[config.mk]
export PLATFORM = ihp-sg13g2
export DESIGN_NAME = fir_interp_serial
export DESIGN_NICKNAME = d
export VERILOG_FILES = /design/src/rtl/fir_pkg.sv /design/src/rtl/fir_filter_delay_line.sv /design/src/rtl/fir_interp_serial.sv
export SDC_FILE = /design/constraint.sdc
export NUM_CORES = 1
export LEC_CHECK = 0
export BUFFER_PORTS_ARGS = -buffer_cell sg13g2_buf_2
export CORE_ASPECT_RATIO = 0.9
export CORE_MARGIN = 35
export CORE_UTILIZATION = 60
export DETAILED_ROUTE_END_ITERATION = 16
export PLACE_DENSITY_LB_ADDON = 0.3
export SYNTH_ARGS = -nofsm -noshare
export SYNTH_HDL_FRONTEND = slang
export SYNTH_SLANG_ARGS = --single-unit
[constraint.sdc]
create_clock -name clk -period 7.2 [get_ports clk]
set_input_delay 1.44 -clock clk [delete_from_list [all_inputs] [get_ports clk]]
set_output_delay 1.44 -clock clk [all_outputs]
set_load 0.03 [all_outputs]
[src/rtl/fir_pkg.sv]
// Shared FIR definitions: FSM state encoding and elaboration-time sizing helpers.
package fir_pkg;

  typedef enum logic [1:0] {IDLE, MAC, OUT} fir_state_e;

  function automatic int ceil_div(input int num, input int den);
    return (num + den - 1) / den;
  endfunction

  // Counter width for a range of v values; never narrower than one bit.
  function automatic int cnt_width(input int v);
    int r;
    r = 0;
    while ((1 << r) < v) r++;
    return (r == 0) ? 1 : r;
  endfunction

endpackage

[src/rtl/fir_filter_delay_line.sv]
// Sample delay line: on each valid strobe din enters taps[0] and older samples move up.
module FirFilterDelayLine #(
  parameter int DataWidth = 16,
  parameter int TapsNum   = 4
) (
  input  logic                               clk,
  input  logic                               rst,
  input  logic                               valid,
  input  logic [DataWidth-1:0]               din,
  output logic [TapsNum-1:0][DataWidth-1:0]  taps
);

  always_ff @(posedge clk) begin
    if (rst) begin
      taps <= '0;
    end else if (valid) begin
      taps[0] <= din;
      for (int i = 1; i < TapsNum; i++) taps[i] <= taps[i-1];
    end
  end

endmodule

[src/rtl/fir_interp_serial.sv]
// Polyphase interpolating FIR: one input per handshake, INTERP outputs per input,
// each phase computed by a single time-multiplexed multiply-accumulate.
module fir_interp_serial
  import fir_pkg::*;
#(
  parameter int INPUT_WIDTH       = 16,
  parameter int COEFF_WIDTH       = 8,
  parameter int OUTPUT_WIDTH      = 16,
  parameter int OUTPUT_WIDTH_FULL = 27,
  parameter int INTERP            = 4,
  parameter int NUM_TAPS          = 16,
  parameter logic [NUM_TAPS*COEFF_WIDTH-1:0] COEFFS = {NUM_TAPS{COEFF_WIDTH'(1)}}
) (
  input  logic                           clk,
  input  logic                           rst,
  input  logic                           valid_in,
  output logic                           ready_in,
  input  logic signed [INPUT_WIDTH-1:0]  din,
  output logic                           valid_out,
  input  logic                           ready_out,
  output logic signed [OUTPUT_WIDTH-1:0] dout
);

  localparam int P    = ceil_div(NUM_TAPS, INTERP);
  localparam int NH   = P * INTERP;
  localparam int TW   = cnt_width(P);
  localparam int PHW  = cnt_width(INTERP);
  localparam int IW   = cnt_width(NH);
  localparam int PRW  = INPUT_WIDTH + COEFF_WIDTH;
  localparam int FULL = OUTPUT_WIDTH_FULL;

  fir_state_e state, state_nxt;

  logic [TW-1:0]                  tap;
  logic [PHW-1:0]                 phase;
  logic signed [FULL-1:0]         acc;
  logic [P-1:0][INPUT_WIDTH-1:0]  x;
  logic                           accept;
  logic                           last_tap;
  logic                           last_phase;

  assign ready_in   = (state == IDLE) && !rst;
  assign valid_out  = (state == OUT);
  assign accept     = valid_in && ready_in;
  assign last_tap   = (tap == TW'(P - 1));
  assign last_phase = (phase == PHW'(INTERP - 1));

  FirFilterDelayLine #(
    .DataWidth (INPUT_WIDTH),
    .TapsNum   (P)
  ) u_dly (
    .clk   (clk),
    .rst   (rst),
    .valid (accept),
    .din   (din),
    .taps  (x)
  );

  // Prototype padded to a whole number of phases; the padding taps read as zero.
  logic signed [COEFF_WIDTH-1:0] h_pad [NH];
  for (genvar i = 0; i < NH; i++) begin : g_h
    if (i < NUM_TAPS) begin : g_c
      assign h_pad[i] = COEFFS[i*COEFF_WIDTH +: COEFF_WIDTH];
    end else begin : g_z
      assign h_pad[i] = '0;
    end
  end

  logic [IW-1:0]                  idx;
  logic signed [COEFF_WIDTH-1:0]  coef;
  logic signed [PRW-1:0]          prod;
  logic signed [FULL-1:0]         prod_ext;
  logic signed [FULL-1:0]         sum;
  logic signed [OUTPUT_WIDTH-1:0] dout_nxt;

  assign idx      = IW'(tap) * IW'(INTERP) + IW'(phase);
  assign coef     = h_pad[idx];
  assign prod     = $signed(x[tap]) * coef;
  assign prod_ext = FULL'(prod);
  assign sum      = acc + prod_ext;

  if (OUTPUT_WIDTH <= FULL) begin : g_trunc
    assign dout_nxt = sum[FULL-1 -: OUTPUT_WIDTH];
  end else begin : g_sext
    assign dout_nxt = OUTPUT_WIDTH'(sum);
  end

  always_ff @(posedge clk) begin
    if (rst) state <= IDLE;
    else     state <= state_nxt;
  end

  always_comb begin
    state_nxt = state;
    case (state)
      IDLE:    if (accept)    state_nxt = MAC;
      MAC:     if (last_tap)  state_nxt = OUT;
      OUT:     if (ready_out) state_nxt = last_phase ? IDLE : MAC;
      default:                state_nxt = IDLE;
    endcase
  end

  always_ff @(posedge clk) begin
    if (rst) begin
      tap   <= '0;
      phase <= '0;
      acc   <= '0;
      dout  <= '0;
    end else begin
      case (state)
        IDLE: if (accept) begin
          tap   <= '0;
          phase <= '0;
          acc   <= '0;
        end
        MAC: begin
          acc <= sum;
          if (last_tap) dout <= dout_nxt;
          else          tap  <= tap + 1'b1;
        end
        // dout stays put while the consumer stalls
        OUT: if (ready_out && !last_phase) begin
          phase <= phase + 1'b1;
          tap   <= '0;
          acc   <= '0;
        end
        default: ;
      endcase
    end
  end

endmodule

[ihp-sg13g2_excerpts/config.mk]
# From ihp-sg13g2/config.mk (excerpt)
# The design's config.mk overrides what is set with ?=.
export DONT_USE_CELLS += \
sg13g2_lgcp_1 \
sg13g2_sighold \
sg13g2_slgcp_1 \
sg13g2_dfrbp_2
export MIN_ROUTING_LAYER    ?= Metal2
export MAX_ROUTING_LAYER    ?= Metal5
[ihp-sg13g2_excerpts/tech.lef]
# From ihp-sg13g2/lef/sg13g2_tech.lef (excerpt)
LAYER Metal2
  TYPE ROUTING ;
  DIRECTION VERTICAL ;
  PITCH 0.48 ;
  WIDTH 0.20 ;
END Metal2
LAYER Metal3
  TYPE ROUTING ;
  DIRECTION HORIZONTAL ;
  PITCH 0.42 ;
  WIDTH 0.20 ;
END Metal3
LAYER Metal4
  TYPE ROUTING ;
  DIRECTION VERTICAL ;
  PITCH 0.48 ;
  WIDTH 0.20 ;
END Metal4
LAYER Metal5
  TYPE ROUTING ;
  DIRECTION HORIZONTAL ;
  PITCH 0.42 ;
  WIDTH 0.20 ;
END Metal5
# From ihp-sg13g2/lef/sg13g2_stdcell.lef (excerpt)
SITE CoreSite
  CLASS CORE ;
  SIZE 0.48 BY 3.78 ;
END CoreSite
[ihp-sg13g2_excerpts/setRC.tcl]
# From ihp-sg13g2/setRC.tcl (excerpt)
# kohm/um and pF/um, for estimates until the routed wires are extracted.
set_layer_rc -layer Metal2 -resistance 2.53519E-03 -capacitance 1.69121E-04
set_layer_rc -layer Metal3 -resistance 1.54329E-03 -capacitance 1.82832E-04
set_layer_rc -layer Metal4 -resistance 6.31424E-04 -capacitance 1.66454E-04
set_layer_rc -layer Metal5 -resistance 6.84051E-04 -capacitance 8.57431E-05
set_wire_rc -signal -resistance 2.07259E-03 -capacitance 1.73072E-04
set_wire_rc -clock -resistance 2.48603E-03 -capacitance 1.44812E-04
[ihp-sg13g2_excerpts/cells.lib]
/* Parts of the Liberty data used for synthesis and timing (excerpt, values as in the source). It
   holds, for a selection of cell families, the type with the most instances after synthesis (run
   1). Some cells of the worst setup path after layout (run 1) are included. Delay tables are given
   for some arcs of that path, cut to the rows and columns near its slews and loads. The other
   tables are samples, cut to their first index points. Other cells, attributes and tables are
   omitted. */
/* ihp-sg13g2/lib/sg13g2_stdcell_typ_1p20V_25C.lib */
library (sg13g2_stdcell_typ_1p20V_25C) {
  delay_model : table_lookup;
  capacitive_load_unit (1,pf);
  leakage_power_unit : "1pW";
  time_unit : "1ns";
  voltage_unit : "1V";
  input_threshold_pct_fall : 50;
  input_threshold_pct_rise : 50;
  nom_temperature : 25;
  nom_voltage : 1.2;
  output_threshold_pct_fall : 50;
  output_threshold_pct_rise : 50;
  slew_lower_threshold_pct_fall : 20;
  slew_lower_threshold_pct_rise : 20;
  slew_upper_threshold_pct_fall : 80;
  slew_upper_threshold_pct_rise : 80;
  operating_conditions (sg13g2_stdcell_typ_1p20V_25C) {
    process : 1;
    temperature : 25;
    voltage : 1.2;
  }
  lu_table_template (TIMING_DELAY_7x7ds1) {
    variable_1 : input_net_transition;
    variable_2 : total_output_net_capacitance;
  }
  power_lut_template (passive_POWER_7x1ds1) {
    variable_1 : input_transition_time;
  }
  cell (sg13g2_a21oi_1) {
    area : 9.072;
    pin (Y) {
      direction : "output";
      function : "!((A1*A2)+B1)";
      max_capacitance : 0.3;
      timing () {
        related_pin : "A2";
        timing_sense : negative_unate;
        timing_type : combinational;
        cell_fall (TIMING_DELAY_7x7ds1) {
          index_1 ("0.0186, 0.0966, 0.174");
          index_2 ("0.001, 0.0234");
          values ( \
            "0.0437264, 0.138243", \
            "0.0725252, 0.175583", \
            "0.0914559, 0.207923" \
          );
        }
      }
    }
    pin (A1) {
      direction : "input";
      capacitance : 0.00301392;
    }
    pin (A2) {
      direction : "input";
      capacitance : 0.00304949;
    }
    pin (B1) {
      direction : "input";
      capacitance : 0.00287829;
    }
  }
  cell (sg13g2_and4_1) {
    area : 14.5152;
    pin (X) {
      direction : "output";
      function : "(A*B*C*D)";
      max_capacitance : 0.3;
      timing () {
        related_pin : "D";
        timing_sense : positive_unate;
        timing_type : combinational;
        cell_rise (TIMING_DELAY_7x7ds1) {
          index_1 ("0.0186, 0.0966");
          index_2 ("0.001, 0.0234");
          values ( \
            "0.139669, 0.222515", \
            "0.167619, 0.250848" \
          );
        }
      }
    }
    pin (A) {
      direction : "input";
      capacitance : 0.00236977;
    }
    pin (B) {
      direction : "input";
      capacitance : 0.00249579;
    }
    pin (C) {
      direction : "input";
      capacitance : 0.00249119;
    }
    pin (D) {
      direction : "input";
      capacitance : 0.00249915;
    }
  }
  cell (sg13g2_buf_1) {
    area : 7.2576;
    cell_leakage_power : 110.317;
    pin (X) {
      direction : "output";
      function : "A";
      max_capacitance : 0.3;
    }
    pin (A) {
      direction : "input";
      capacitance : 0.00226339;
    }
  }
  cell (sg13g2_dfrbpq_1) {
    area : 48.9888;
    cell_leakage_power : 510.516;
    pin (Q) {
      direction : "output";
      function : "IQ";
      max_capacitance : 0.3;
      timing () {
        related_pin : "CLK";
        timing_sense : non_unate;
        timing_type : rising_edge;
        cell_rise (TIMING_DELAY_7x7ds1) {
          index_1 ("0.0186, 0.0966");
          index_2 ("0.0234, 0.039");
          values ( \
            "0.221556, 0.264872", \
            "0.259702, 0.303134" \
          );
        }
      }
    }
    pin (CLK) {
      direction : "input";
      capacitance : 0.00276968;
      internal_power () {
        rise_power (passive_POWER_7x1ds1) {
          index_1 ("0.0186, 0.0966, 0.174");
          values ( \
            "0.0110468, 0.0106605, 0.0106869" \
          );
        }
      }
    }
    pin (D) {
      direction : "input";
      capacitance : 0.00141962;
    }
    pin (RESET_B) {
      direction : "input";
      capacitance : 0.00508666;
    }
    ff (IQ,IQN) {
      clear : "RESET_B'";
      clocked_on : "CLK";
      next_state : "D";
    }
  }
  cell (sg13g2_nand2_1) {
    area : 7.2576;
    cell_leakage_power : 81.2456;
    pin (Y) {
      direction : "output";
      function : "!(A*B)";
      max_capacitance : 0.3;
    }
    pin (A) {
      direction : "input";
      capacitance : 0.00288593;
    }
    pin (B) {
      direction : "input";
      capacitance : 0.00297812;
    }
  }
  cell (sg13g2_nor2_1) {
    area : 7.2576;
    cell_leakage_power : 82.9235;
    pin (Y) {
      direction : "output";
      function : "!(A+B)";
      max_capacitance : 0.3;
    }
    pin (A) {
      direction : "input";
      capacitance : 0.00304068;
    }
    pin (B) {
      direction : "input";
      capacitance : 0.00291906;
    }
  }
  cell (sg13g2_o21ai_1) {
    area : 9.072;
    cell_leakage_power : 126.64;
    pin (Y) {
      direction : "output";
      function : "!((A1+A2)*B1)";
      max_capacitance : 0.3;
    }
    pin (A1) {
      direction : "input";
      capacitance : 0.00337155;
    }
    pin (A2) {
      direction : "input";
      capacitance : 0.0033406;
    }
    pin (B1) {
      direction : "input";
      capacitance : 0.00320963;
    }
  }
  cell (sg13g2_or3_1) {
    area : 12.7008;
    pin (X) {
      direction : "output";
      function : "(A+B+C)";
      max_capacitance : 0.3;
      timing () {
        related_pin : "A";
        timing_sense : positive_unate;
        timing_type : combinational;
        cell_rise (TIMING_DELAY_7x7ds1) {
          index_1 ("0.174, 0.3294");
          index_2 ("0.001, 0.0234, 0.039");
          values ( \
            "0.133239, 0.202366, 0.245998", \
            "0.174046, 0.245745, 0.289029" \
          );
        }
      }
    }
    pin (A) {
      direction : "input";
      capacitance : 0.00259423;
    }
    pin (B) {
      direction : "input";
      capacitance : 0.00252763;
    }
    pin (C) {
      direction : "input";
      capacitance : 0.00240308;
    }
  }
}
### Word level (Yosys, flattened, before mapping)

Memory sizes are Yosys's and may differ from the RTL's.
Cells that the tools add are included.

| storage, ports and cells | value |
|---|---|
| bits in registers | 113 |
| bits in read-only memories | 128 |
| bits of input ports | 20 |
| output and inout port bits | 18 |
| word-level logic and storage cells | 58 |
| memories kept | 1 |

Memory list:

| name | depth | width | rd ports | clocked after Yosys merged registers in | wr ports | RTL line | source |
|---|---|---|---|---|---|---|---|
| (name not given) | 16 | 8 | 1 | 0 | 0 | fir_interp_serial.sv:77 | `assign coef = h_pad[idx];` |

| cells by class | value |
|---|---|
| add/sub/neg operators | 4 |
| $mul | 1 |
| order comparisons | 2 |
| equality and inequality tests | 9 |
| muxes and demuxes | 18 |
| bitwise logic cells | 1 |
| reductions and logical operators | 13 |

Operators with widths:

| cell | number |
|---|---|
| case mux 27 bit (3 select lines) | 1 |
| 2-to-1 mux 27 bit | 2 |
| binary-select mux 16 bit (select 2 bit) | 1 |
| adder 27 x 24 -> 27 bit | 1 |
| multiplier 16 x 8 -> 24 bit | 1 |
| 2-to-1 mux 16 bit | 1 |
| 2-to-1 mux 8 bit | 2 |
| 2-to-1 mux 2 bit | 7 |
| case mux 2 bit (3 select lines) | 2 |
| AND reduction 3 bit | 3 |
| equality test 2 bit, second input constant | 3 |
| != test 2 bit, second input constant | 3 |
| >= comparator 5 bit, second input constant | 1 |
| inverter 4 -> 5 bit | 1 |
| adder 2 x 1 -> 2 bit, second input constant | 2 |
| adder 4 x 2 -> 4 bit | 1 |
| != test 2 x 1 -> 1 bit, second input constant | 2 |
| case mux 2 bit (2 select lines) | 1 |
| AND reduction 4 bit | 1 |
| logical AND 1 bit | 3 |
| less-than comparator 2 x 3 -> 1 bit, second input constant | 1 |
| nonzero test 3 bit | 1 |
| equality test 2 x 1 -> 1 bit, second input constant | 1 |
| logical NOT 1 bit | 2 |
| 4 further kinds | 4 |

### Logic depth before layout (Yosys ltp)

Gate-level depths: netlist (run 1).

| depth | value |
|---|---|
| depth in word-level cells | 8 |
| mapped depth | 17 |
| gate-level depth less buffers | 11 |

### Hierarchy

Synthesis (run 1) repeated with hierarchy kept, for this count alone.

| unflattened totals | value |
|---|---|
| cells, all modules | 876 |
| area total of the unflattened synthesis | 13980.9 sq um |

By module, submodules not included:

| module | times used | cells each | area an instance (sq um) |
|---|---|---|---|
| fir_interp_serial | 1 | 598 | 8374.4 |
| FirFilterDelayLine | 1 | 278 | 5606.5 |

### Worst setup path before layout (run 1)

No wires, ideal clock.

| path | value |
|---|---|
| kind | input port to output port |
| start | input port rst |
| end | output port ready_in |
| data arrival time | 1.904 ns |
| slack | 3.856 ns |
| cell stages on the path | 2 |
| buffers on the path | 1 |
| path through | buf_1 -> nor3_1 |

| between the ends | value |
|---|---|
| word-level cells in the longest chain between the ends | 2 |

Ends and longest elaborated chain:

| what | RTL line | source |
|---|---|---|
| from (decl) | fir_interp_serial.sv:15 | `input logic rst,` |
| logical NOT 1 bit | fir_interp_serial.sv:42 | `assign ready_in = (state == IDLE) && !rst;` |
| logical AND 1 bit | fir_interp_serial.sv:42 |  |
| to (decl) | fir_interp_serial.sv:17 | `output logic ready_in,` |

Every way passes these cells.

### Worst setup path in the final report (run 1)

| path | value |
|---|---|
| start | register tap[0] |
| end | register dout[15] |

| between the ends | value |
|---|---|
| word-level cells in the longest chain between the ends | 7 |
| elaborated cells between the ends (all ways) | 11 |
| those cells by class | add/sub (2); mul (1); eq/ne (1); mux (4); bitwise (1); reduce/logical (1); memory (1) |

Ends and longest elaborated chain:

| what | RTL line | source |
|---|---|---|
| from (decl) | fir_interp_serial.sv:34 | `logic [TW-1:0] tap;` |
| from (signal assigned) | fir_interp_serial.sv:119 | `else tap <= tap + 1'b1;` |
| adder 4 x 2 -> 4 bit | fir_interp_serial.sv:76 | `assign idx = IW'(tap) * IW'(INTERP) + IW'(phase);` |
| inverter 4 -> 5 bit (implied by the code) | fir_interp_serial.sv:77 |  |
| memory (16 x 8 bit) | -- |  |
| 2-to-1 mux 8 bit (implied by the code) (2 in a row) | fir_interp_serial.sv:77 |  |
| multiplier 16 x 8 -> 24 bit | fir_interp_serial.sv:78 | `assign prod = $signed(x[tap]) * coef;` |
| adder 27 x 24 -> 27 bit | fir_interp_serial.sv:80 | `assign sum = acc + prod_ext;` |
| to (signal assigned) | fir_interp_serial.sv:118 | `if (last_tap) dout <= dout_nxt;` |
| to (decl) | fir_interp_serial.sv:21 | `output logic signed [OUTPUT_WIDTH-1:0] dout` |

Parallel ways exist; a longest one is shown, timed or not. The select of a mux whose other input is x is not followed.
A chain may end at the register's enable or synchronous reset.

### Use of the excerpt's cells after synthesis (run 1)

Instances and area:

| cell | number | area of all instances (sq um) |
|---|---|---|
| nand2_1 | 190 | 1378.9 |
| dfrbpq_1 | 113 | 5535.7 |
| o21ai_1 | 103 | 934.4 |
| buf_1 | 67 | 486.3 |
| nor2_1 | 51 | 370.1 |
| a21oi_1 | 41 | 372.0 |
| or3_1 | 19 | 241.3 |
| and4_1 | 10 | 145.2 |
| other types (31) | 317 | 4179.4 |
| all cells | 911 | 13643.3 |

### Worst setup path after layout (run 1), arc by arc

Extracted parasitics: loads include the wires, and delays are computed at the effective capacitance, not at the whole load.

| launch | value |
|---|---|
| kind | flip-flop to flip-flop |
| clock arrival at the launching flip-flop | 0.3537 ns |

Arcs:

| cell | arc | transitions | wire delay to the input (ns) | input slew (ns) | load (pF) | cell delay (ns) |
|---|---|---|---|---|---|---|
| dfrbpq_1 | CLK to Q | rise to rise | 0.0000 | 0.0219 | 0.0294 | 0.2398 |
| buf_1 | A to X | rise to rise | 0.0001 | 0.1248 | 0.0889 | 0.3382 |
| buf_1 | A to X | rise to rise | 0.0016 | 0.3644 | 0.0604 | 0.3101 |
| mux4_1 | S0 to X | rise to fall | 0.0012 | 0.2508 | 0.0282 | 0.3708 |
| a21o_1 | A2 to X | fall to fall | 0.0003 | 0.1142 | 0.0054 | 0.1497 |
| a221oi_1 | B1 to Y | fall to rise | 0.0000 | 0.0350 | 0.0128 | 0.2070 |
| or3_1 | A to X | rise to rise | 0.0000 | 0.2330 | 0.0104 | 0.1780 |
| and4_1 | B to X | rise to rise | 0.0000 | 0.0562 | 0.0077 | 0.1668 |
| and4_1 | D to X | rise to rise | 0.0001 | 0.0569 | 0.0086 | 0.1816 |
| a21oi_1 | A2 to Y | rise to fall | 0.0001 | 0.0585 | 0.0173 | 0.1303 |
| a22oi_1 | B1 to Y | fall to rise | 0.0003 | 0.1203 | 0.0285 | 0.2649 |
| buf_1 | A to X | rise to rise | 0.0007 | 0.2685 | 0.0336 | 0.2182 |
| or3_1 | B to X | rise to rise | 0.0006 | 0.1435 | 0.0158 | 0.1613 |
| mux2_1 | S to X | rise to fall | 0.0002 | 0.0757 | 0.0077 | 0.1828 |
| a21oi_1 | A2 to Y | fall to rise | 0.0001 | 0.0480 | 0.0020 | 0.0716 |

| end of the path | value |
|---|---|
| data arrival time | 3.5304 ns |
| required time | 7.4385 ns |
| slack | 3.9080 ns |

==> flow_metrics.env, run 1 <==
export IMPL_status="finished with violations"
export IMPL_violations="fanout limit"
export IMPL_antenna_found_initial=0
export IMPL_yosys_area_top_type="dfrbpq_1"
export IMPL_grt_pass1_wl_um=40600
export IMPL_fin_worst_skew_ns=0.0218
export IMPL_max_cap_violations=0
export IMPL_fin_setup_tns_ns=0
export IMPL_use_metal4=0.0000886
export IMPL_synth_comb_area_leader="simple AND/OR/NAND/NOR gates"
export IMPL_yosys_register_bits=113
export IMPL_cts_buffers=49
export IMPL_max_stage_delay_ns=0.37
export IMPL_crit_slowest_cell="mux4_1"
export IMPL_finalHoldViolations=0
export IMPL_cts_tree="done"
export IMPL_ys_top_cells_by_area="dfrbpq_1 41%, nand2_1 10%, o21ai_1 6.8%, mux4_1 4.5%, xnor2_1 4.5%"
export IMPL_synthFlopType="dfrbpq_1"
export IMPL_layout_drive_gt1_share=0.0909
export IMPL_drt_iter0_markers=368
export IMPL_synth_area_mux_share=0.0664
export IMPL_dieArea_um2=48800
export IMPL_holdWs_ns=0.285
export IMPL_initial_core_util=0.614
export IMPL_drv_fanout=1
export IMPL_min_period_over_period=0.457
export IMPL_tightest_slew_ns=0.435
export IMPL_finalMaxSlewViolations=0
export IMPL_cts_hold_buffers=0
export IMPL_rr_startpoint="tap[0]$_SDFFE_PP0P_"
export IMPL_finalSetupViolCount=0
export IMPL_min_from="u_dly.taps[44]$_SDFFE_PP0P_"
export IMPL_p_leak_nw=478
export IMPL_hp_class="flip-flop to flip-flop"
export IMPL_critical_path_class="flip-flop to flip-flop"
export IMPL_num_rows=37
export IMPL_cp_start_kind="flip-flop"
export IMPL_crit_fanout=8
export IMPL_yosysWarnings=1
export IMPL_r2r_end="dout[15]$_SDFFE_PP0P_"
export IMPL_end_kind="flip-flop"
export IMPL_drc_errors=0
export IMPL_finalCriticalPeriod_ns=3.29
export IMPL_hold_depth=2
export IMPL_grt_max_degree=17
export IMPL_routedWlPerCell_um=22.7
export IMPL_die_h_um=213
export IMPL_clock_latency_ns=0.38
export IMPL_cts_resized=0
export IMPL_coreArea_um2=22200
export IMPL_place_congestion=0.497
export IMPL_cts_root_buf="buf_8"
export IMPL_synth_area_um2=13600
export IMPL_grt_ovfl_total=0
export IMPL_diodes=0
export IMPL_synth_top_area_share=0.406
export IMPL_whs_endpoint="u_dly.taps[60]$_SDFFE_PP0P_"
export IMPL_synth_simple_area_share=0.266
export IMPL_die_w_um=229
export IMPL_worstPathRequired_ns=7.44
export IMPL_busiest_layer="Metal2"
export IMPL_reg2reg_slack_ns=3.91
export IMPL_cp_buffers_inverters=3
export IMPL_rsz0062_at_grt="no"
export IMPL_io_pins=38
export IMPL_cp_common_cell="buf_1"
export IMPL_routed_via_density=5.99
export IMPL_synth_xor_area_share=0.0521
export IMPL_cts_buffer_depth=3
export IMPL_clk_pin_slew_ns=0.02
export IMPL_grt_pass1_vias=6618
export IMPL_timing_slew_headroom=0.827
export IMPL_area_delta_synth_final_pct=18.2
export IMPL_dp_hpwl_um=18800
export IMPL_use_metal3=0.116
export IMPL_first_pass_iters=5
export IMPL_peakVddDrop_mv=2.01
export IMPL_grt_use_metal2=0.162
export IMPL_grt_use_total=0.0683
export IMPL_clkSinkCount=113
export IMPL_max_freq_mhz=304
export IMPL_routed_via_count=6657
export IMPL_critical_path_top_delay_family="buffers and inverters"
export IMPL_synth_seq_area_share=0.406
export IMPL_drt_wl_total_um=25300
export IMPL_crit_chain="buf_1, buf_1, mux4_1, a21o_1, a221oi_1, or3_1, and4_1, and4_1, a21oi_1, a22oi_1, buf_1, or3_1, mux2_1, a21oi_1"
export IMPL_cp_arrival_ns=3.53
export IMPL_postRouteAntennaNets=0
export IMPL_ys_types=39
export IMPL_synth_avg_cell_area_um2=15.0
export IMPL_n_tap_cell=0
export IMPL_power_density_nw_per_um2=121
export IMPL_netlist_instances=911
export IMPL_synth_compound_area_frac=0.148
export IMPL_r2r_cells=14
export IMPL_nets=1118
export IMPL_post_cts_repair_setup_buffers=0
export IMPL_numPortBuffers=37
export IMPL_htreeDepth=5
-- cells in the final DEF, fill, tap and decap left out, types with 8 or more instances in the layout --
| cell type | instances |
|---|---|
| nor2_1 | 51 |
| nand2_1 | 190 |
| xnor2_1 | 42 |
| buf_1 | 71 |
| nand4_1 | 8 |
| and2_1 | 11 |
| and3_1 | 12 |
| inv_1 | 27 |
| and4_1 | 10 |
| or2_1 | 12 |
| buf_2 | 37 |
| mux4_1 | 16 |
| a22oi_1 | 27 |
| a21o_1 | 16 |
| buf_16 | 16 |
| o21ai_1 | 103 |
| nor3_1 | 21 |
| nor2b_1 | 11 |
| dfrbpq_1 | 113 |
| nand3_1 | 34 |
| mux2_1 | 13 |
| nand2b_1 | 16 |
| tiehi | 113 |
| buf_8 | 33 |
| a221oi_1 | 10 |
| a21oi_1 | 41 |
| or3_1 | 19 |
-- synthesized netlist by cell type, drive strengths merged, types with 4 or more instances --
cell / count
xor2: 7
or4: 4
nor4: 5
nand3: 34
and2: 11
mux2: 16
or2: 12
mux4: 16
xnor2: 42
nand2: 192
inv: 12
o21ai: 103
a21o: 17
buf: 84
a221oi: 10
and4: 10
nor3: 23
nand4: 8
nand3b: 7
dfrbpq: 113
nor2b: 11
nor2: 51
nand2b: 16
or3: 21
a21oi: 45
and3: 13
a22oi: 27
-- logic make-up after synthesis --
kind of cell	after synthesis
other cells	1
buf+inv	96
xor+xnor	49
flops	113
mux	32
simple gates	418
compound gates	202
-- registers in the layout, summed over array words and instances, names as in the netlist --
signal	flops
state	2
tap	2
phase	2
u_dly.taps	64
acc	27
dout	16
-- final cells by class --
type	instances	area (um2)
Multi-Input combinational cell	701	7260
Clock buffer	49	1500
Inverter	12	65.3
Tie cell	113	820
Fill cell	1017	6100
Timing Repair Buffer	108	851
Clock inverter	15	81.6
Sequential cell	113	5540
-- through the flow --
step / cells / total power, W / cell area, um2 / setup WS, ns / utilization
floorplan: 1023 / 0.00101 / 14500 / 3.86 / -
global placement: 1047 / 0.00103 / 14500 / 3.99 / 0.654
detailed placement: 1047 / 0.00103 / 14500 / 3.96 / 0.654
CTS: 1111 / 0.00196 / 16100 / 3.93 / 0.725
global route: 1111 / 0.00202 / 16100 / 3.78 / 0.725
finish: 1111 / 0.00195 / 16100 / 3.91 / 0.725
-- power by group --
part / switching, W / internal, W
Clock: 0.000258 / 0.000663
Sequential: 0.0000119 / 0.000874
Combinational: 0.0000885 / 0.0000580
Total: 0.000359 / 0.00160
-- layer usage --
metal | wire length (um) | part of all wire
Metal2 | 13100 | 0.52
Metal3 | 11400 | 0.45
Metal4 | 718 | 0.028
Metal5 | 0 | 0
-- worst min-delay path: stages, from the launching register on --
cell and delay, ns:
dfrbpq_1 0.19, nand2_1 0.04, o21ai_1 0.04
-- how the worst max path moves through the flow --
stage / startpoint / end / slack [ns] / depth (start not counted)
2_1_floorplan: rst / ready_in / 3.86 / 2
5_1_grt: tap[0]$_SDFFE_PP0P_ / dout[15]$_SDFFE_PP0P_ / 3.78 / 13
4_1_cts: tap[0]$_SDFFE_PP0P_ / acc[21]$_SDFFE_PP0P_ / 3.93 / 13
3_3_place_gp: rst / ready_in / 3.99 / 3
3_5_place_dp: rst / ready_in / 3.96 / 3
6_report: tap[0]$_SDFFE_PP0P_ / dout[15]$_SDFFE_PP0P_ / 3.91 / 14
No activity file was read; power rests on OpenSTA's default activity.
==> inputs of run 2 (changes only) <==
--- a/config.mk
+++ b/config.mk
@@ -8,7 +8,7 @@
 export BUFFER_PORTS_ARGS = -buffer_cell sg13g2_buf_2
 export CORE_ASPECT_RATIO = 0.9
 export CORE_MARGIN = 35
-export CORE_UTILIZATION = 60
+export CORE_UTILIZATION = 56
 export DETAILED_ROUTE_END_ITERATION = 16
 export PLACE_DENSITY_LB_ADDON = 0.3
 export SYNTH_ARGS = -nofsm -noshare
==> constraint.sdc (replaced) <==
create_clock -name clk -period 2.8 [get_ports clk]
set_input_delay 0.56 -clock clk [delete_from_list [all_inputs] [get_ports clk]]
set_output_delay 0.56 -clock clk [all_outputs]
set_load 0.03 [all_outputs]
==> flow_metrics.env, run 2 (synthesis results as in run 1) <==
export IMPL_status="finished with violations"
export IMPL_violations="fanout limit"
export IMPL_diodes=0
export IMPL_power_frac_clock=0.471
export IMPL_die_w_um=235
export IMPL_comb_power_share=0.077
export IMPL_wl_metal2_um=13200
export IMPL_fin_worst_skew_ns=0.0112
export IMPL_rr_startpoint="tap[0]$_SDFFE_PP0P_"
export IMPL_p_sw_w=0.000932
export IMPL_cp_arrival_ns=2.89
export IMPL_top_register="u_dly.taps"
export IMPL_min_period_over_period=0.947
export IMPL_hp_class="flip-flop to flip-flop"
export IMPL_switching_share=0.185
export IMPL_routed_via_count=6762
export IMPL_cts_root_buf="buf_8"
export IMPL_worstPathRequired_ns=3.04
export IMPL_dieArea_um2=51100
export IMPL_grt_use_total=0.0643
export IMPL_placed_cells=1056
export IMPL_timing_slew_headroom=0.870
export IMPL_peakVddDrop_mv=17.0
export IMPL_cts_hold_buffers=0
export IMPL_fin_cells=1140
export IMPL_routedWlPerCell_um=22.2
export IMPL_num_rows=38
export IMPL_dpl_instance_area_um2=14600
export IMPL_die_h_um=218
export IMPL_antenna_found_initial=0
export IMPL_postRouteAntennaNets=0
export IMPL_n_tap_cell=0
export IMPL_final_common_cell="nand2_1"
export IMPL_drv_fanout=1
export IMPL_io_pins=38
export IMPL_cts_buffers=49
export IMPL_crit_end="acc[25]$_SDFFE_PP0P_"
export IMPL_finalHoldViolations=0
export IMPL_max_cap_violations=0
export IMPL_fin_setup_tns_ns=0
export IMPL_coreArea_um2=23600
export IMPL_r2r_cells=14
export IMPL_nets=1147
export IMPL_p_leak_nw=545
export IMPL_clkSinkCount=113
export IMPL_grt_max_degree=17
export IMPL_top_layer="Metal4"
export IMPL_finalMaxSlewViolations=0
export IMPL_r2r_end="acc[25]$_SDFFE_PP0P_"
export IMPL_grt_pass1_wl_um=40200
export IMPL_layout_drive_gt1_share=0.0982
export IMPL_post_place_ws_ns=0.0765
export IMPL_grt_ovfl_total=0
export IMPL_drc_errors=0
export IMPL_wl_metal4_um=761
export IMPL_dp_hpwl_um=18900
export IMPL_htreeDepth=5
export IMPL_top_regs="u_dly.taps: 64 flops, acc: 27 flops, dout: 16 flops"
export IMPL_tightest_slew_ns=0.326
export IMPL_area_delta_synth_final_pct=20.1
export IMPL_routed_via_density=5.93
export IMPL_cts_tree="done"
export IMPL_clock_latency_ns=0.37
export IMPL_grt_pass1_vias=6654
export IMPL_numPortBuffers=37
export IMPL_largest_register_ffs=64
export IMPL_clk_pin_slew_ns=0.02
export IMPL_dr_wl_metal3_um=11400
export IMPL_first_pass_iters=4
export IMPL_max_freq_mhz=377
export IMPL_drt_iter0_markers=308
export IMPL_critical_path_class="flip-flop to flip-flop"
export IMPL_cts_buffer_depth=3
export IMPL_crit_fanout=8
export IMPL_drt_wl_total_um=25300
export IMPL_cp_start_kind="flip-flop"
export IMPL_place_congestion=0.487
export IMPL_worst_slack_ns=0.148
export IMPL_startpoint="tap[0]$_SDFFE_PP0P_"
export IMPL_power_density_nw_per_um2=308
export IMPL_finalSetupViolCount=0
export IMPL_finalCriticalPeriod_ns=2.65
export IMPL_initial_core_util=0.579
export IMPL_reg2reg_slack_ns=0.15
export IMPL_final_cell_area_um2=16400
export IMPL_pwr_share_seq=0.452
export IMPL_end_kind="flip-flop"
export IMPL_mostFrequentLayoutCells="190 x nand2_1, 113 x tiehi, 112 x dfrbpq_1"
export IMPL_power_internal_w=0.00412
-- run 2: changes by cell type in the layout (fill, tap and decap cells not counted), sizes merged --
cell / before / now
buf: 157 / 186
-- run 2: worst min-delay path by stage --
stage	from	end	slack (ns)	cells past startpoint
after floorplan	phase[1]$_SDFFE_PP0P_	phase[1]$_SDFFE_PP0P_	0.27	2
after global placement	phase[1]$_SDFFE_PP0P_	phase[1]$_SDFFE_PP0P_	0.28	2
after detailed placement	dout[9]$_SDFFE_PP0P_	dout[9]$_SDFFE_PP0P_	0.29	2
after CTS	u_dly.taps[46]$_SDFFE_PP0P_	u_dly.taps[62]$_SDFFE_PP0P_	0.29	2
after global routing	dout[9]$_SDFFE_PP0P_	dout[9]$_SDFFE_PP0P_	0.30	2
final	dout[9]$_SDFFE_PP0P_	dout[9]$_SDFFE_PP0P_	0.29	2
-- run 2: layout make-up --
type / count / area [um2]
sequential: 113 / 5540
inverter: 12 / 65.3
clock buffer: 49 / 1500
fill: 1131 / 7200
multi-input combinational: 701 / 7270
timing repair buffer: 137 / 1110
tie: 113 / 820
clock inverter: 15 / 81.6
-- run 2: stage by stage --
stage	total power [W]	utilization	hold slack, ns
after global routing	0.00519	0.695	0.301
after global placement	0.00266	0.621	0.281
after floorplan	0.00259	-	0.265
final	0.00505	0.695	0.289
after detailed placement	0.00267	0.621	0.285
after CTS	0.00505	0.688	0.290
-- run 2: power by group through the flow --
stage | Sequential [W] | Combinational [W] | Clock [W]
final | 0.00228 | 0.000391 | 0.00238
after global routing | 0.00228 | 0.000431 | 0.00248
after CTS | 0.00228 | 0.000374 | 0.00239
after detailed placement | 0.00230 | 0.000371 | 0
after global placement | 0.00230 | 0.000364 | 0
after floorplan | 0.00228 | 0.000314 | 0
-- run 2: routing by layer --
metal	GRT usage	vias to the layer above
Metal1	-	3597
Metal2	0.154	2996
Metal3	0.107	169
Metal4	0	0
Metal5	0	-
-- run 2: what timing repair did --
item	4_1_cts	5_1_grt
setup buffers	0	20
resized for setup	0	3
setup endpoints to repair	0	10
-- run 2: worst max-delay path: stages, from the launching register on --
cell and delay [ns]:
dfrbpq_1 0.20, buf_8 0.11, buf_2 0.17, mux4_1 0.34, a21o_1 0.15, a21oi_2 0.09, xnor2_1 0.19, a21oi_1 0.14
a221oi_1 0.25, or4_1 0.22, a22oi_1 0.14, buf_2 0.13, mux2_2 0.16, mux2_1 0.17, a21oi_2 0.06
==> inputs of run 3 (changes only) <==
--- a/config.mk
+++ b/config.mk
@@ -8,9 +8,10 @@
 export BUFFER_PORTS_ARGS = -buffer_cell sg13g2_buf_2
 export CORE_ASPECT_RATIO = 0.9
 export CORE_MARGIN = 35
-export CORE_UTILIZATION = 56
+export CORE_UTILIZATION = 60
 export DETAILED_ROUTE_END_ITERATION = 16
 export PLACE_DENSITY_LB_ADDON = 0.3
 export SYNTH_ARGS = -nofsm -noshare
 export SYNTH_HDL_FRONTEND = slang
+export SYNTH_HIERARCHICAL = 1
 export SYNTH_SLANG_ARGS = --single-unit
==> constraint.sdc (replaced) <==
create_clock -name clk -period 2.6 [get_ports clk]
set_input_delay 0.52 -clock clk [delete_from_list [all_inputs] [get_ports clk]]
set_output_delay 0.52 -clock clk [all_outputs]
set_load 0.03 [all_outputs]
==> flow_metrics.env, run 3 <==
export IMPL_diodes=0
export IMPL_synth_avg_cell_area_um2=16.0
export IMPL_grt_ovfl_total=0
export IMPL_cts_buffers=49
export IMPL_routedWlPerCell_um=23.5
export IMPL_dieArea_um2=49600
export IMPL_fin_cells=1149
export IMPL_cts_hold_buffers=0
export IMPL_routed_via_density=6.00
export IMPL_cp_common_cell="o21ai_1"
export IMPL_coreArea_um2=22500
export IMPL_synth_area_um2=14000
export IMPL_cts_buffer_depth=3
export IMPL_ys_top_cells_by_area="dfrbpq_1 40%, a21oi_2 6.0%, nand2_1 6.0%, nand2b_1 4.9%, xnor2_1 4.9%"
export IMPL_finalSetupViolCount=0
export IMPL_num_rows=37
export IMPL_grt_pass1_vias=6668
export IMPL_yosys_register_bits=113
export IMPL_timing_slew_headroom=0.854
export IMPL_finalMaxSlewViolations=0
export IMPL_postRouteAntennaNets=0
export IMPL_dp_hpwl_um=19400
export IMPL_netlist_instances=876
export IMPL_holdWs_ns=0.300
export IMPL_synth_seq_area_share=0.396
export IMPL_io_pins=38
export IMPL_routed_via_count=6899
export IMPL_synthTopCellsByCount="115 x nand2_1, 113 x dfrbpq_1, 76 x nand2b_1"
export IMPL_p_leak_nw=471
export IMPL_fin_setup_tns_ns=0
export IMPL_fin_worst_skew_ns=0.00697
export IMPL_clock_latency_ns=0.37
export IMPL_min_period_over_period=0.973
export IMPL_wl_metal2_um=14500
export IMPL_antenna_found_initial=0
export IMPL_yosysWarnings=4
export IMPL_area_delta_synth_final_pct=20.0
export IMPL_status="finished with violations"
export IMPL_htreeDepth=5
export IMPL_finalCriticalPeriod_ns=2.53
export IMPL_largest_register_ffs=64
export IMPL_place_congestion=0.500
export IMPL_max_stage_delay_ns=0.32
export IMPL_cts_tree="done"
export IMPL_end_kind="flip-flop"
export IMPL_n_tap_cell=0
export IMPL_max_cap_violations=0
export IMPL_yosys_area_top_type="dfrbpq_1"
export IMPL_first_pass_iters=4
export IMPL_crit_fanout=8
export IMPL_crit_slowest_cell="mux4_1"
export IMPL_final_common_cell="buf_1"
export IMPL_mostFrequentLayoutCells="116 x buf_1, 115 x nand2_1, 113 x tiehi"
export IMPL_clk_pin_slew_ns=0.03
export IMPL_finalPower_w=0.00532
export IMPL_die_w_um=231
export IMPL_numPortBuffers=37
export IMPL_tightest_slew_ns=0.366
export IMPL_hp_class="flip-flop to flip-flop"
export IMPL_grt_max_degree=17
export IMPL_nets=1156
export IMPL_violations="fanout limit"
export IMPL_finalHoldViolations=0
export IMPL_clkSinkCount=113
export IMPL_die_h_um=215
export IMPL_ys_types=38
export IMPL_layout_drive_gt1_share=0.151
export IMPL_cp_start_kind="flip-flop"
export IMPL_synth_top_area_share=0.396
export IMPL_cts_root_buf="buf_8"
export IMPL_worstPathRequired_ns=2.85
export IMPL_crit_chain="buf_4, mux4_1, a21oi_1, o21ai_1, buf_1, mux2_1, nor2_1, o21ai_1, a21o_2, a21o_1, a221oi_1, mux2_2, and4_1, or3_1"
export IMPL_dr_wl_metal3_um=11500
export IMPL_cp_buffers_inverters=2
export IMPL_top_regs="u_dly/taps: 64 flops, acc: 27 flops, dout: 16 flops"
export IMPL_drc_errors=0
export IMPL_initial_core_util=0.622
export IMPL_drt_iter0_markers=369
export IMPL_synthFlopType="dfrbpq_1"
export IMPL_max_freq_mhz=395
export IMPL_placed_cells=1048
export IMPL_grt_pass1_wl_um=42000
export IMPL_wl_metal4_um=997
export IMPL_cp_arrival_ns=2.78
export IMPL_synth_most_common_cell="nand2_1"
export IMPL_grt_use_total=0.0700
export IMPL_peakVddDrop_mv=7.19
export IMPL_drt_wl_total_um=27000
export IMPL_critical_path_top_delay_family="compound AO/OA/AOI/OAI gates"
export IMPL_critical_path_class="flip-flop to flip-flop"
export IMPL_top_register="u_dly/taps"
export IMPL_power_density_nw_per_um2=317
export IMPL_drv_fanout=1
## run 3: changes by cell type in the layout (fill, tap and decap cells not counted), moves of 5 or more
cell	before	now
nor2_1	50	75
buf_1	91	116
nand2b_1	16	76
a21o_1	16	7
nand2_1	190	115
and4_1	10	3
inv_1	27	35
a21oi_2	4	59
o21ai_1	103	37
or3_1	19	9
xnor2_1	42	47
nand3_1	34	26
nor4_1	5	10
## run 3: timing repair
action / CTS / global route
setup buffers: 0 / 37
resized for setup: 0 / 14
endpoints found under the setup margin: 0 / 17
## run 3: final timing paths
check / start / depth (start not counted) / slack (ns) / endpoint
worst max-delay path: tap[0]$_SDFFE_PP0P_ / 14 / 0.07 / dout[14]$_SDFFE_PP0P_
worst min register to register: dout[0]$_SDFFE_PP0P_ / 2 / 0.30 / dout[0]$_SDFFE_PP0P_
worst max register to register: tap[0]$_SDFFE_PP0P_ / 14 / 0.07 / dout[14]$_SDFFE_PP0P_
worst min-delay path: dout[0]$_SDFFE_PP0P_ / 2 / 0.30 / dout[0]$_SDFFE_PP0P_
## run 3: stage by stage
step / cell area [um2] / utilization / setup slack [ns]
floorplan: 14800 / - / 0.258
global placement: 14900 / 0.660 / 0.137
detailed placement: 14900 / 0.660 / 0.0598
CTS: 16400 / 0.731 / 0.00104
global route: 16800 / 0.746 / -0.0290
finish: 16800 / 0.746 / 0.0693
## run 3: logic make-up (layout without fill, tap and decap cells)
kind of cell    Yosys count  in the layout  synth area share
compound gates          179            179             0.148
xor+xnor                 57             57            0.0592
buf+inv                  86            248            0.0776
flops                   113            113             0.396
mux                      33             33            0.0646
other cells               2            113           0.00104
simple gates            406            406             0.254
## run 3: layout make-up
cell class              count  area (um2)
clock inverters            15        81.6
clock buffers              49        1500
inverters                  20         109
flip-flops and latches    113        5540
repair buffers            164        1340
multi-input cells         675        7390
fillers                   968        5710
tie cells                 113         820
## run 3: metal layers
| layer | global-route usage | share of wire | vias to the layer above |
|---|---|---|---|
| Metal1 | - | - | 3543 |
| Metal2 | 0.180 | 0.54 | 3153 |
| Metal3 | 0.107 | 0.42 | 201 |
| Metal4 | 0.00140 | 0.037 | 2 |
| Metal5 | 0 | 0.0010 | - |
## run 3: worst reg2reg max path: stages, from the launching register on
cell and delay [ns]:
dfrbpq_1 0.21, buf_4 0.17, mux4_1 0.32, a21oi_1 0.12
o21ai_1 0.16, buf_1 0.10, mux2_1 0.13, nor2_1 0.06
o21ai_1 0.08, a21o_2 0.18, a21o_1 0.14, a221oi_1 0.24
mux2_2 0.26, and4_1 0.10, or3_1 0.13
## run 3: where the power goes
part	internal [W]	switching, W
clock network	0.00184	0.000742
logic	0.000141	0.000188
registers	0.00239	0.0000169
